**src/rtl/cry_pix_scale.sv**
```systemverilog
// CRY pixel to RGB888 scaler: looks up base colours in the shared CRY ROMs, scales each by Y/255
// with exact rounding, and buffers the results in a credit-throttled first-word-fall-through FIFO.
module cry_pix_scale #(
    parameter int unsigned DEPTH = 4
) (
    input  logic        sys_clk,
    input  logic        resetl,
    input  logic        in_valid,
    output logic        in_ready,
    input  logic [15:0] pix_in,
    output logic [7:0]  rom_a,
    input  logic [7:0]  rom_r,
    input  logic [7:0]  rom_g,
    input  logic [7:0]  rom_b,
    output logic        out_valid,
    input  logic        out_ready,
    output logic [23:0] out_rgb
);

    localparam int unsigned PW = (DEPTH > 1) ? $clog2(DEPTH) : 1;
    localparam int unsigned CW = $clog2(DEPTH + 1);
    localparam logic [PW-1:0] LAST_PTR = PW'(DEPTH - 1);
    localparam logic [CW:0]   DEPTH_C  = (CW + 1)'(DEPTH);

    logic          v1_q, v1_d;
    logic [7:0]    y_q, y_d;
    logic          v2_q, v2_d;
    logic [15:0]   pr_q, pr_d, pg_q, pg_d, pb_q, pb_d;
    logic [23:0]   mem_q [DEPTH];
    logic [23:0]   mem_d [DEPTH];
    logic [PW-1:0] wr_ptr_q, wr_ptr_d, rd_ptr_q, rd_ptr_d;
    logic [CW-1:0] count_q, count_d;
    logic [CW:0]   used;
    logic          accept, push, pop;

    // round(p/255) for p <= 65025; every intermediate stays within 16 bits
    function automatic logic [7:0] div255(input logic [15:0] p);
        logic [15:0] q;
        q = p + 16'd128;
        return 8'((q + (q >> 8)) >> 8);
    endfunction

    always_comb begin
        rom_a     = pix_in[15:8];
        // Credit covers buffered entries plus both pipeline stages, which cannot stall
        used      = (CW + 1)'(count_q) + (CW + 1)'(v1_q) + (CW + 1)'(v2_q);
        in_ready  = used < DEPTH_C;
        accept    = in_valid & in_ready;
        out_valid = count_q != '0;
        out_rgb   = out_valid ? mem_q[rd_ptr_q] : 24'h0;
        push      = v2_q;
        pop       = out_valid & out_ready;

        v1_d = accept;
        y_d  = accept ? pix_in[7:0] : y_q;
        v2_d = v1_q;
        pr_d = v1_q ? 16'(rom_r) * 16'(y_q) : pr_q;
        pg_d = v1_q ? 16'(rom_g) * 16'(y_q) : pg_q;
        pb_d = v1_q ? 16'(rom_b) * 16'(y_q) : pb_q;

        mem_d    = mem_q;
        wr_ptr_d = wr_ptr_q;
        rd_ptr_d = rd_ptr_q;
        count_d  = count_q;
        if (push) begin
            mem_d[wr_ptr_q] = {div255(pr_q), div255(pg_q), div255(pb_q)};
            wr_ptr_d        = (wr_ptr_q == LAST_PTR) ? '0 : wr_ptr_q + 1'b1;
        end
        if (pop) begin
            rd_ptr_d = (rd_ptr_q == LAST_PTR) ? '0 : rd_ptr_q + 1'b1;
        end
        unique case ({push, pop})
            2'b10:   count_d = count_q + 1'b1;
            2'b01:   count_d = count_q - 1'b1;
            default: count_d = count_q;
        endcase
    end

    always_ff @(posedge sys_clk or negedge resetl) begin
        if (!resetl) begin
            v1_q     <= 1'b0;
            y_q      <= 8'h0;
            v2_q     <= 1'b0;
            pr_q     <= 16'h0;
            pg_q     <= 16'h0;
            pb_q     <= 16'h0;
            wr_ptr_q <= '0;
            rd_ptr_q <= '0;
            count_q  <= '0;
            for (int i = 0; i < DEPTH; i++) begin
                mem_q[i] <= 24'h0;
            end
        end else begin
            v1_q     <= v1_d;
            y_q      <= y_d;
            v2_q     <= v2_d;
            pr_q     <= pr_d;
            pg_q     <= pg_d;
            pb_q     <= pb_d;
            wr_ptr_q <= wr_ptr_d;
            rd_ptr_q <= rd_ptr_d;
            count_q  <= count_d;
            mem_q    <= mem_d;
        end
    end

endmodule

```
**config.mk**
```make
export PLATFORM = asap7
export DESIGN_NAME = cry_pix_scale
export DESIGN_NICKNAME = d
export VERILOG_FILES = /design/src/rtl/cry_pix_scale.sv
export SDC_FILE = /design/constraint.sdc
export NUM_CORES = 1
export LEC_CHECK = 0
export BUFFER_PORTS_ARGS = -buffer_cell BUFx4_ASAP7_75t_R
export CAP_MARGIN = 20
export CORE_MARGIN = 2
export CORE_UTILIZATION = 60
export CORNER = BC
export CTS_BUF_LIST = BUFx2_ASAP7_75t_R
export DETAILED_ROUTE_END_ITERATION = 10
export PLACE_DENSITY = 0.78
export SLEW_MARGIN = 20
export SYNTH_ARGS = -nofsm -noshare
export SYNTH_HDL_FRONTEND = slang
export SYNTH_SLANG_ARGS = --single-unit
```
**constraint.sdc**
```tcl
# times in ps, capacitances in fF
create_clock -name sys_clk -period 670 [get_ports sys_clk]
set_input_delay 33.5 -clock sys_clk [delete_from_list [all_inputs] [get_ports sys_clk]]
set_output_delay 33.5 -clock sys_clk [all_outputs]
set_load 0.5 [all_outputs]
```
==> reports/metrics.cfg, run 1 <==
[timing]
finalHoldViolations=0
max_clock_freq_mhz=1610
setup_viol=0
period_share_pct=92.7
timing.slew.headroom_pct=23.4
worst_pin_slew_ps=245
timing.clock.skew_ps=6.52
setup_total_negative_slack_ps=0
postLayoutSetupSlackWorst_ps=49.0
min_period_ps=621
final_max_slew_viol_count=0
setup_repair_after_global_routing_missed_its_margin=false

[die]
floorplan.initialDensity_pct=60.8
die_h_um=23.6
core_um2=380
die_area_um2=558
top_level_ports=78
fp-row-count=72
die_width_um=23.6

[synth]
ys_seq_elements=161
synthDistinctLibCells=42
synth-async-reset-ratio_pct=100
share_of_synthesized_area_occupied_by_flip_flops_and_latches_pct=26.4
number_of_instances_in_the_synthesized_netlist=1836
post_synth_instance_area_um2=231
synth_ff_type=DFFASRHQNx1_ASAP7_75t_R
synthesis.area_per_instance_um2=0.126
yosysWarningCount=1

[drt]
vias_per_cell=7.46
detail_route.first_pass.iterations=4
detail_route.wl_per_cell_um=2.06
wirelength_mm=4.41
detail-route-antenna-nets=0
drt_first_iter_violations=451
dr_total_vias=16000
drc=0

[worst_setup_path]
worstReg2RegStart=y_q[2]$_DFFE_PN0P_
critical_path.startpoint=y_q[2]$_DFFE_PN0P_
timing.critical_path.cells=INVx1, AND2x2, FAx1, INVx1, FAx1, INVx1, FAx1, INVx1, FAx1, OA211x2, AO21x1, OA21x2, OR3x1, OA211x2, MAJx2, MAJx2, XNOR2x2, OA21x2
timing.critical_path.max_delay_family=adder cells
critPathRequiredTime_ps=720
critPathBufInv=4
critical_path.max_stage_delay_ps=77
worst_path_maximum_fanout=24
cp-end-kind=flip-flop
worstSetupPathType=flip-flop to flip-flop
crit_path_top_delay_cell=FAx1_ASAP7_75t_R
worst_setup_path_start_kind=flip-flop
cp.arrival_ps=671

[clock_network]
clkLatencyLatePin_ps=65
post-cts-setup-buffer-count=0
tritoncts=built
cts_htree_levels=4
ctsLongestPathBuffers=2
cts_inserted_buffers=17
worst_setup_hold_path_clk_slew_ps=34
clock_tree_root=BUFx2_ASAP7_75t_R
cts.sinks=161

[finish]
post_route_cells_drive_above_1_share_pct=39.8
layout.cells.most_common=INVx1_ASAP7_75t_R
antennaDiodeCount=0
final_net_count=2138
flow.area_growth_from_synthesis_pct=6.45
layout_common_cells=INVx1_ASAP7_75t_R, AND2x2_ASAP7_75t_R, DFFASRHQNx1_ASAP7_75t_R, TIEHIx1_ASAP7_75t_R, NAND2x1_ASAP7_75t_R

[place]
gp_routability_congestion=0.572
placement.io_buffers=61
dp_hpwl_mm=3.30
dp_worst_setup_slack_ps=60.2

[hold_path]
hold_path_class=input port to asynchronous set/reset pin

[grt]
maximum_number_of_pins_on_one_net_before_global_route_repair=99
gr-usage-all-layers_pct=9.56
first_global_vias=14500
grt_first_pass_wirelength_mm=7.20
grt.overflow.total=0

[run]
max_cap_violations=0

[status]
outcome=finished clean

## cells in the mapped netlist (3+ instances only)
library cell             instances  area share (%)
OA21x2_ASAP7_75t_R             117             5.2
INVx1_ASAP7_75t_R              254             4.8
BUFx2_ASAP7_75t_R              123             3.9
AND5x1_ASAP7_75t_R               4            0.20
OA221x2_ASAP7_75t_R              4            0.40
AOI211x1_ASAP7_75t_R             5            0.38
OA22x2_ASAP7_75t_R               6            0.38
AO221x1_ASAP7_75t_R             10            0.63
OA33x2_ASAP7_75t_R               3            0.19
AO22x1_ASAP7_75t_R               3            0.17
AND3x1_ASAP7_75t_R              62             2.3
AND4x1_ASAP7_75t_R              14            0.62
OR3x1_ASAP7_75t_R               33             1.3
AOI21x1_ASAP7_75t_R             23             1.2
OAI21x1_ASAP7_75t_R             25             1.3
FAx1_ASAP7_75t_R               104             9.2
OR5x1_ASAP7_75t_R                6            0.30
NAND2x1_ASAP7_75t_R            150             5.7
XNOR2x2_ASAP7_75t_R            110             7.6
XOR2x2_ASAP7_75t_R              40             2.8
OR2x2_ASAP7_75t_R               32             1.2
AO32x1_ASAP7_75t_R               6            0.30
AND2x2_ASAP7_75t_R             207             7.8
OR4x1_ASAP7_75t_R               22            0.97
DFFASRHQNx1_ASAP7_75t_R        161              26
AO21x1_ASAP7_75t_R              73             2.8
MAJx2_ASAP7_75t_R               43             2.4
NOR2x1_ASAP7_75t_R              70             2.7
AOI221x1_ASAP7_75t_R             9            0.80
OA211x2_ASAP7_75t_R             95             4.8
BUFx6f_ASAP7_75t_R               4            0.25
OAI22x1_ASAP7_75t_R              5            0.32
## cell families after synthesis
kind of cell	Yosys count	share of synthesized area [%]
fa+ha+maj	147	11.6
xor+xnor	151	10.5
buf+inv	383	9.02
other cells	1	0.0189
flops	161	26.4
simple gates	604	23.3
compound gates	389	19.1
## routing by layer
layer	track usage, %	wire, um	vias up	part of all wire (%)
M6	0.0109	0	0	0
M5	1.74	77	2	1.7
M4	1.94	457	78	10
M2	22.8	1620	9087	37
M1	-	-	5894	-
M7	0	0	-	0
M3	19.9	2250	950	51
## area by class of cell
class	count	area, um^2
multi-input cells	1291	149
fillers	1966	134
flip-flops and latches	161	61.0
inverters	254	11.1
repair buffers	104	10.3
tie cells	161	7.04
well taps	144	4.20
clock inverters	15	1.91
clock buffers	17	1.24
## metrics by stage
step	std cells	hold WS (ps)	area, um^2	util [%]
after floorplan	1996	16.6	238	-
after global placement	2087	38.5	240	63.2
after detailed placement	2092	38.7	241	63.4
after CTS	2142	0.342	245	64.5
after global routing	2147	0.0372	246	64.7
final	2147	5.80	246	64.7
## sequential cells by signal, summed over array words and instances (netlist names)
register,flops
pg_q,16
rd_ptr_q,2
mem_q,96
v1_q,1
pb_q,16
count_q,3
push,1
y_q,8
wr_ptr_q,2
pr_q,16
## path summary, 6_finish.rpt
| kind | end | slack [ps] | cells after the start |
|---|---|---|---|
| min in group sys_clk | y_q[6]$_DFFE_PN0P_ | 7 | 4 |
| max in group asynchronous | mem_q[9]$_DFFE_PN0P_ | 516 | 4 |
| worst min-delay path | mem_q[82]$_DFFE_PN0P_ | 6 | 3 |
| worst max register to register | pr_q[14]$_DFFE_PN0P_ | 49 | 18 |
| worst min register to register | pb_q[2]$_DFFE_PN0P_ | 40 | 1 |
| worst max-delay path | pr_q[14]$_DFFE_PN0P_ | 49 | 18 |
## worst reg2reg max path, stage delays in order (launching register included)
cell and delay [ps]:
DFFASRHQNx1_ASAP7_75t_R 69, INVx1_ASAP7_75t_R 63, AND2x2_ASAP7_75t_R 43, FAx1_ASAP7_75t_R 30, INVx1_ASAP7_75t_R 13, FAx1_ASAP7_75t_R 28
INVx1_ASAP7_75t_R 14, FAx1_ASAP7_75t_R 51, INVx1_ASAP7_75t_R 13, FAx1_ASAP7_75t_R 77, OA211x2_ASAP7_75t_R 42, AO21x1_ASAP7_75t_R 20
OA21x2_ASAP7_75t_R 19, OR3x1_ASAP7_75t_R 21, OA211x2_ASAP7_75t_R 29, MAJx2_ASAP7_75t_R 21, MAJx2_ASAP7_75t_R 20, XNOR2x2_ASAP7_75t_R 20
OA21x2_ASAP7_75t_R 14
## timing repair
item / CTS / global route
endpoints found under the hold margin: 35 / 6
resized for setup: 0 / 0
hold buffers: 18 / 3
Power of run 1 is left out: the tool's default activity adds up to more than one toggle a clock period on the data nets, which glitch-free logic cannot reach.
==> run 2: changes to the inputs <==
--- a/config.mk
+++ b/config.mk
@@ -5,14 +5,15 @@
 export SDC_FILE = /design/constraint.sdc
 export NUM_CORES = 1
 export LEC_CHECK = 0
+export ABC_AREA = 1
 export BUFFER_PORTS_ARGS = -buffer_cell BUFx4_ASAP7_75t_R
 export CAP_MARGIN = 20
 export CORE_MARGIN = 2
 export CORE_UTILIZATION = 60
 export CORNER = BC
-export CTS_BUF_LIST = BUFx2_ASAP7_75t_R
+export CTS_BUF_LIST = BUFx8_ASAP7_75t_R
 export DETAILED_ROUTE_END_ITERATION = 10
-export PLACE_DENSITY = 0.78
+export PLACE_DENSITY = 0.89
 export SLEW_MARGIN = 20
 export SYNTH_ARGS = -nofsm -noshare
 export SYNTH_HDL_FRONTEND = slang
==> run 2 against run 1 <==
Register-to-register slack gained 96 ps. First-iteration DRC count shrank 5.3%. Worst hold slack lost 9.7 ps. Largest cell class unchanged. Wire length shrank 5.0%. Core utilization grew 1.6 points. Global-route usage is essentially flat. The run now ends with hold timing unresolved.
==> reports/metrics.cfg, run 2 <==
[die]
floorplan.initialDensity_pct=61.3  ; was 60.8%
die_width_um=23.2  ; was 23.6 um
die_area_um2=540  ; was 558 um^2
core_um2=362  ; was 380 um^2
die_h_um=23.2  ; was 23.6 um
top_level_ports=78  ; unchanged
fp-row-count=70  ; was 72

[clock_network]
cts_inserted_buffers=17  ; unchanged
post_cts_resize_count=0  ; unchanged
cts_hold_buffers=0  ; was 18
clkLatencyLatePin_ps=53  ; was 65 ps
cts.sinks=161  ; unchanged
cts_htree_levels=4  ; unchanged
ctsLongestPathBuffers=2  ; unchanged
post-cts-setup-buffer-count=0  ; unchanged
tritoncts=built  ; unchanged
clock_tree_root=BUFx8_ASAP7_75t_R  ; was BUFx2_ASAP7_75t_R
worst_setup_hold_path_clk_slew_ps=15  ; was 34 ps

[grt]
grt.overflow.total=0  ; unchanged
grt_use_m3_pct=20.7  ; was 19.9%
first_global_vias=13900  ; was 14,500
globalRoute.busiestLayer=M2  ; unchanged
maximum_number_of_pins_on_one_net_before_global_route_repair=98  ; was 99
grt_first_pass_wirelength_mm=6.89  ; was 7.20 mm
gr-usage-all-layers_pct=9.57  ; was 9.56%
grtUsagem4_pct=2.15  ; was 1.94%
grt.m2_usage_pct=22.2  ; was 22.8%

[worst_setup_path]
critPathRequiredTime_ps=708  ; was 720 ps
worst_setup_path_start_kind=flip-flop  ; unchanged
reg2reg_setup_slack_ps=145  ; was 49 ps
ff2ff_path_depth=20  ; was 18
cp.arrival_ps=563  ; was 671 ps
worstSetupPathType=flip-flop to flip-flop  ; unchanged
worst_path_maximum_fanout=15  ; was 24
cp-end-kind=flip-flop  ; unchanged

[status]
failing_checks=hold timing
outcome=finished with violations  ; was finished clean

[finish]
antennaDiodeCount=0  ; unchanged
post_layout_nonfiller_instances=2109  ; was 2,147
layout_common_cells=INVx1_ASAP7_75t_R, NOR2x1_ASAP7_75t_R, AO21x1_ASAP7_75t_R  ; was INVx1_ASAP7_75t_R, AND2x2_ASAP7_75t_R, DFFASRHQNx1_ASAP7_75t_R, TIEHIx1_ASAP7_75t_R, NAND2x1_ASAP7_75t_R
number_of_flip_flops_under_the_largest_register_name=96  ; unchanged
final_net_count=2105  ; was 2,138
layout.cells.most_common=INVx1_ASAP7_75t_R  ; unchanged
flow.area_growth_from_synthesis_pct=8.25  ; was 6.45%
largest-register=mem_q  ; unchanged
layout.filler_cells=1696  ; was 1,966
post_route_cells_drive_above_1_share_pct=22.8  ; was 39.8%

[synth]
top_cells_by_area_synth=DFFASRHQNx1_ASAP7_75t_R, NOR2x1_ASAP7_75t_R, FAx1_ASAP7_75t_R  ; was DFFASRHQNx1_ASAP7_75t_R, FAx1_ASAP7_75t_R, AND2x2_ASAP7_75t_R
post_synth_most_frequent_cells=INVx1_ASAP7_75t_R, NOR2x1_ASAP7_75t_R, AO21x1_ASAP7_75t_R  ; was INVx1_ASAP7_75t_R, AND2x2_ASAP7_75t_R, DFFASRHQNx1_ASAP7_75t_R
post-synth-top-count-cell=INVx1_ASAP7_75t_R  ; unchanged
synth_ff_type=DFFASRHQNx1_ASAP7_75t_R  ; unchanged
ys_seq_elements=161  ; unchanged
share_of_synthesized_area_occupied_by_flip_flops_and_latches_pct=27.5  ; was 26.4%
number_of_instances_in_the_synthesized_netlist=1784  ; was 1,836
synth_top_cell_by_area=DFFASRHQNx1_ASAP7_75t_R  ; unchanged
post_synth_instance_area_um2=222  ; was 231 um^2
synthDistinctLibCells=39  ; was 42
synth-async-reset-ratio_pct=100  ; unchanged
synthesis.area_per_instance_um2=0.124  ; was 0.126 um^2
synth_largest_type_area_fraction_pct=27.5  ; was 26.4%
yosysWarningCount=1  ; unchanged

[drt]
vias_per_cell=7.05  ; was 7.46
wirelength_mm=4.19  ; was 4.41 mm
detail_route.first_pass.iterations=6  ; was 4
detail-route-antenna-nets=0  ; unchanged
detail_route.wl_per_cell_um=1.99  ; was 2.06 um
drt_first_iter_violations=427  ; was 451
dr_total_vias=14900  ; was 16,000
drc=0  ; unchanged

[timing]
min_period_ps=525  ; was 621 ps
setup_total_negative_slack_ps=0  ; unchanged
timing.clock.skew_ps=6.86  ; was 6.52 ps
timing.slew.headroom_pct=29.7  ; was 23.4%
setup_viol=0  ; unchanged
finalHoldViolations=3  ; was 0
final_max_slew_viol_count=0  ; unchanged
worst_hold_slack_ps=-3.89  ; was 5.80 ps
setup_repair_after_global_routing_missed_its_margin=false  ; unchanged
max_clock_freq_mhz=1910  ; was 1610 MHz
worst_pin_slew_ps=225  ; was 245 ps
period_share_pct=78.3  ; was 92.7%

[hold_path]
hold_path_class=input port to asynchronous set/reset pin  ; unchanged

[place]
gp_routability_congestion=0.567  ; was 0.572
dp_hpwl_mm=3.21  ; was 3.30 mm
placement.io_buffers=61  ; unchanged
dpl.cell_count=2078  ; was 2,092

[run]
max_cap_violations=0  ; unchanged

[run 2: final cells by class]
cell class	instances	area, um^2	area share, %
Timing Repair Buffer	78	7.95	3.31
Sequential cell	161	61.0	25.4
Multi-Input combinational cell	1243	142	59.0
Tie cell	161	7.04	2.93
Tap cell	140	4.08	1.70
Clock inverter	12	2.23	0.928
Inverter	295	13.0	5.40
Clock buffer	19	3.32	1.38
[run 2: final timing paths]
kind,startpoint,to
hold reg to reg,pg_q[2]$_DFFE_PN0P_,pg_q[2]$_DFFE_PN0P_
setup reg to reg,y_q[2]$_DFFE_PN0P_,pb_q[14]$_DFFE_PN0P_
hold / removal,resetl,mem_q[12]$_DFFE_PN0P_
setup / recovery,y_q[2]$_DFFE_PN0P_,pb_q[14]$_DFFE_PN0P_
max in group asynchronous,resetl,pr_q[6]$_DFFE_PN0P_
min in group sys_clk,out_ready,count_q[1]$_DFFE_PN0P_
[run 2: logic make-up after synthesis]
| kind of cell | synth area share [%] |
|---|---|
| and+or+nand+nor | 23.8 |
| AOI/OAI and AO/OA | 20.3 |
| buffers and inverters | 8.67 |
| DFF | 27.5 |
| xor gates and xnor gates | 9.90 |
| adders and majority gates | 9.80 |
| other | 0.0197 |
[run 2: worst max-delay path, stage by stage, from the launching register on]
cell	delay, ps
DFFASRHQNx1_ASAP7_75t_R	70
BUFx3_ASAP7_75t_R	36
NOR2x1_ASAP7_75t_R	21
FAx1_ASAP7_75t_R	45
INVx1_ASAP7_75t_R	15
FAx1_ASAP7_75t_R	31
INVx1_ASAP7_75t_R	13
FAx1_ASAP7_75t_R	30
INVx1_ASAP7_75t_R	14
FAx1_ASAP7_75t_R	45
NOR2x1_ASAP7_75t_R	17
INVx1_ASAP7_75t_R	11
OA21x2_ASAP7_75t_R	17
AOI21x1_ASAP7_75t_R	9
AO21x1_ASAP7_75t_R	16
AO22x1_ASAP7_75t_R	24
AO21x1_ASAP7_75t_R	21
AO221x1_ASAP7_75t_R	24
OAI21x1_ASAP7_75t_R	7
XOR2x2_ASAP7_75t_R	27
AO21x1_ASAP7_75t_R	13
[run 2: routing by layer]
| metal | up-vias | routed length (um) |
|---|---|---|
| M5 | 4 | 39 |
| M7 | - | 0 |
| M1 | 5529 | - |
| M4 | 56 | 538 |
| M3 | 963 | 2220 |
| M2 | 8325 | 1400 |
| M6 | 0 | 0 |
[run 2: stage by stage]
stage | instance area, um^2 | hold WS, ps | util [%] | setup slack (ps)
floorplan | 229 | 16.6 | - | 145
global placement | 234 | 39.8 | 64.7 | 157
detailed placement | 235 | 40.3 | 64.8 | 145
CTS | 240 | 3.45 | 66.3 | 148
global route | 240 | 0.183 | 66.3 | 124
finish | 240 | -3.89 | 66.3 | 145
Power of run 2 is left out for the same reason.
==> run 3: changes to the inputs <==
--- a/config.mk
+++ b/config.mk
@@ -5,7 +5,7 @@
 export SDC_FILE = /design/constraint.sdc
 export NUM_CORES = 1
 export LEC_CHECK = 0
-export ABC_AREA = 1
+export ABC_AREA = 0
 export BUFFER_PORTS_ARGS = -buffer_cell BUFx4_ASAP7_75t_R
 export CAP_MARGIN = 20
 export CORE_MARGIN = 2
==> constraint.sdc (replaced) <==
# times in ps, capacitances in fF
create_clock -name sys_clk -period 540 [get_ports sys_clk]
set_input_delay 27 -clock sys_clk [delete_from_list [all_inputs] [get_ports sys_clk]]
set_output_delay 27 -clock sys_clk [all_outputs]
set_load 0.5 [all_outputs]
==> run 3 against run 2 <==
The flow now finishes without violations. Register-to-register slack got worse by 130 ps. Wire length rose by 5.8%. Sequential share of layout area fell by 1.1 points. Critical path type unchanged. Largest cell class unchanged.
==> reports/metrics.cfg, run 3 (synthesis results as in run 1) <==
[status]
outcome=finished clean  ; was finished with violations

[finish]
layout.cells.most_common=INVx1_ASAP7_75t_R  ; unchanged
final_net_count=2167  ; was 2,105
flow.area_growth_from_synthesis_pct=8.65  ; was 8.25%
post_route_cells_drive_above_1_share_pct=40.9  ; was 22.8%
antennaDiodeCount=0  ; unchanged
number_of_flip_flops_under_the_largest_register_name=96  ; unchanged
largest-register=mem_q  ; unchanged
layout_common_cells=INVx1_ASAP7_75t_R, AND2x2_ASAP7_75t_R, DFFASRHQNx1_ASAP7_75t_R, TIEHIx1_ASAP7_75t_R, NAND2x1_ASAP7_75t_R  ; was INVx1_ASAP7_75t_R, NOR2x1_ASAP7_75t_R, AO21x1_ASAP7_75t_R

[timing]
period_share_pct=96.9  ; was 78.3%
setup_repair_after_global_routing_missed_its_margin=true  ; was false
setup_total_negative_slack_ps=0  ; unchanged
setup_viol=0  ; unchanged
min_period_ps=523  ; was 525 ps
timing.clock.skew_ps=4.09  ; was 6.86 ps
final_max_slew_viol_count=0  ; unchanged
timing.slew.headroom_pct=32.6  ; was 29.7%
max_clock_freq_mhz=1910  ; about the same
worst_pin_slew_ps=216  ; was 225 ps
finalHoldViolations=0  ; was 3

[drt]
drt_first_iter_violations=433  ; was 427
vias_per_cell=7.44  ; was 7.05
wirelength_mm=4.44  ; was 4.19 mm
detail-route-antenna-nets=0  ; unchanged
drc=0  ; unchanged
detail_route.first_pass.iterations=4  ; was 6
detail_route.wl_per_cell_um=2.04  ; was 1.99 um
dr_total_vias=16200  ; was 14,900

[clock_network]
ctsLongestPathBuffers=2  ; unchanged
clock_tree_root=BUFx8_ASAP7_75t_R  ; unchanged
worst_setup_hold_path_clk_slew_ps=15  ; about the same
cts_inserted_buffers=17  ; unchanged
clkLatencyLatePin_ps=50  ; was 53 ps
cts.sinks=161  ; unchanged
tritoncts=built  ; unchanged
cts_htree_levels=4  ; unchanged

[die]
top_level_ports=78  ; unchanged
die_width_um=23.6  ; was 23.2 um
die_h_um=23.6  ; was 23.2 um
core_um2=380  ; was 362 um^2
die_area_um2=558  ; was 540 um^2
floorplan.initialDensity_pct=60.8  ; was 61.3%
fp-row-count=72  ; was 70

[grt]
first_global_vias=14700  ; was 13,900
grt.overflow.total=0  ; unchanged
grt_first_pass_wirelength_mm=7.22  ; was 6.89 mm
gr-usage-all-layers_pct=9.53  ; was 9.57%
maximum_number_of_pins_on_one_net_before_global_route_repair=117  ; was 98

[run]
max_cap_violations=0  ; unchanged

[worst_setup_path]
cp.arrival_ps=560  ; was 563 ps
crit_path_top_delay_cell=FAx1_ASAP7_75t_R  ; was DFFASRHQNx1_ASAP7_75t_R
worst_path_maximum_fanout=8  ; was 15
cp-end-kind=flip-flop  ; unchanged
critPathRequiredTime_ps=576  ; was 708 ps
worst_setup_path_start_kind=flip-flop  ; unchanged
critical_path.max_stage_delay_ps=52  ; was 70 ps
worstSetupPathType=flip-flop to flip-flop  ; unchanged
timing.critical_path.cells=INVx1, BUFx3, AND2x2, FAx1, INVx1, FAx1, INVx1, FAx1, INVx1, FAx1, BUFx3, OA211x2, AO21x1, OA21x2, OR3x1, OA211x2, MAJx2, MAJx2, XNOR2x2, OA21x2  ; was BUFx3, NOR2x1, FAx1, INVx1, FAx1, INVx1, FAx1, INVx1, FAx1, NOR2x1, INVx1, OA21x2, AOI21x1, AO21x1, AO22x1, AO21x1, AO221x1, OAI21x1, XOR2x2, AO21x1

[place]
placement.io_buffers=61  ; unchanged
gp_routability_congestion=0.590  ; was 0.567
dp_hpwl_mm=3.29  ; was 3.21 mm

[hold_path]
hold_path_class=input port to flip-flop  ; was input port to asynchronous set/reset pin

run 3: cell types whose count changed in the layout (fill, tap and decap cells not counted), moves of 25 or more:
cell / before / now
AND2x2_ASAP7_75t_R: 146 / 207
AND3x1_ASAP7_75t_R: 37 / 62
AO21x1_ASAP7_75t_R: 184 / 73
AOI21x1_ASAP7_75t_R: 133 / 23
BUFx3_ASAP7_75t_R: 15 / 54
INVx1_ASAP7_75t_R: 291 / 249
MAJx2_ASAP7_75t_R: 4 / 43
NAND2x1_ASAP7_75t_R: 92 / 150
NOR2x1_ASAP7_75t_R: 245 / 70
OA211x2_ASAP7_75t_R: 7 / 95
OA21x2_ASAP7_75t_R: 22 / 117
OR3x1_ASAP7_75t_R: 0 / 33
XNOR2x2_ASAP7_75t_R: 28 / 110
XOR2x2_ASAP7_75t_R: 108 / 40
run 3: area by class of cell:
type / instances / area, um^2
clock buffers: 17 / 2.97
tie cells: 161 / 7.04
clock inverters: 15 / 2.32
repair buffers: 133 / 13.1
inverters: 254 / 11.2
well taps: 144 / 4.20
fillers: 1748 / 129
multi-input cells: 1291 / 149
flip-flops and latches: 161 / 61.0
run 3: final timing paths:
check | slack [ps] | start | depth (start not counted) | endpoint
max | 17 | y_q[6]$_DFFE_PN0P_ | 20 | pb_q[14]$_DFFE_PN0P_
min | 6 | pix_in[5] | 3 | y_q[5]$_DFFE_PN0P_
max reg2reg | 17 | y_q[6]$_DFFE_PN0P_ | 20 | pb_q[14]$_DFFE_PN0P_
min reg2reg | 39 | pb_q[2]$_DFFE_PN0P_ | 1 | pb_q[2]$_DFFE_PN0P_
max in group asynchronous | 369 | resetl | 6 | mem_q[24]$_DFFE_PN0P_
min in group asynchronous | 8 | resetl | 4 | rd_ptr_q[1]$_DFFE_PN0P_
run 3: critical path, delay by kind of cell, from the launching register on:
family	cells	cell delay [ps]
flops	1	43
xor+xnor	1	20
buf+inv	6	106
simple gates	2	37
fa+ha+maj	6	200
compound gates	5	102
run 3: what timing repair did:
action,in CTS,in global routing
setup buffers,3,24
hold endpoints to repair,8,39
hold buffers,8,3
gates cloned,0,0
gates resized for setup,0,2
setup endpoints to repair,2,5
pin swaps,2,13
run 3: per-stage QoR:
step	utilization [%]	instances	area [um^2]	setup WS, ps	hold slack [ps]
4_1_cts	65.2	2145	248	0.672	3.72
6_report	66.0	2176	251	16.6	6.40
3_5_place_dp	63.5	2102	241	3.83	39.0
3_3_place_gp	63.5	2102	241	12.1	38.2
2_1_floorplan	-	1996	238	0.247	10.1
5_1_grt	66.0	2176	251	-4.81	3.10
run 3: routing by layer:
layer,routed length (um),vias to the layer above,GRT usage (%),share of wire (%)
M3,2340,1192,20.2,53
M7,0,-,0,0
M4,563,73,2.16,13
M1,-,5955,-,-
M6,0,0,0.0218,0
M5,53,4,1.29,1.2
M2,1480,8960,22.5,33
Power of run 3 is left out for the same reason.
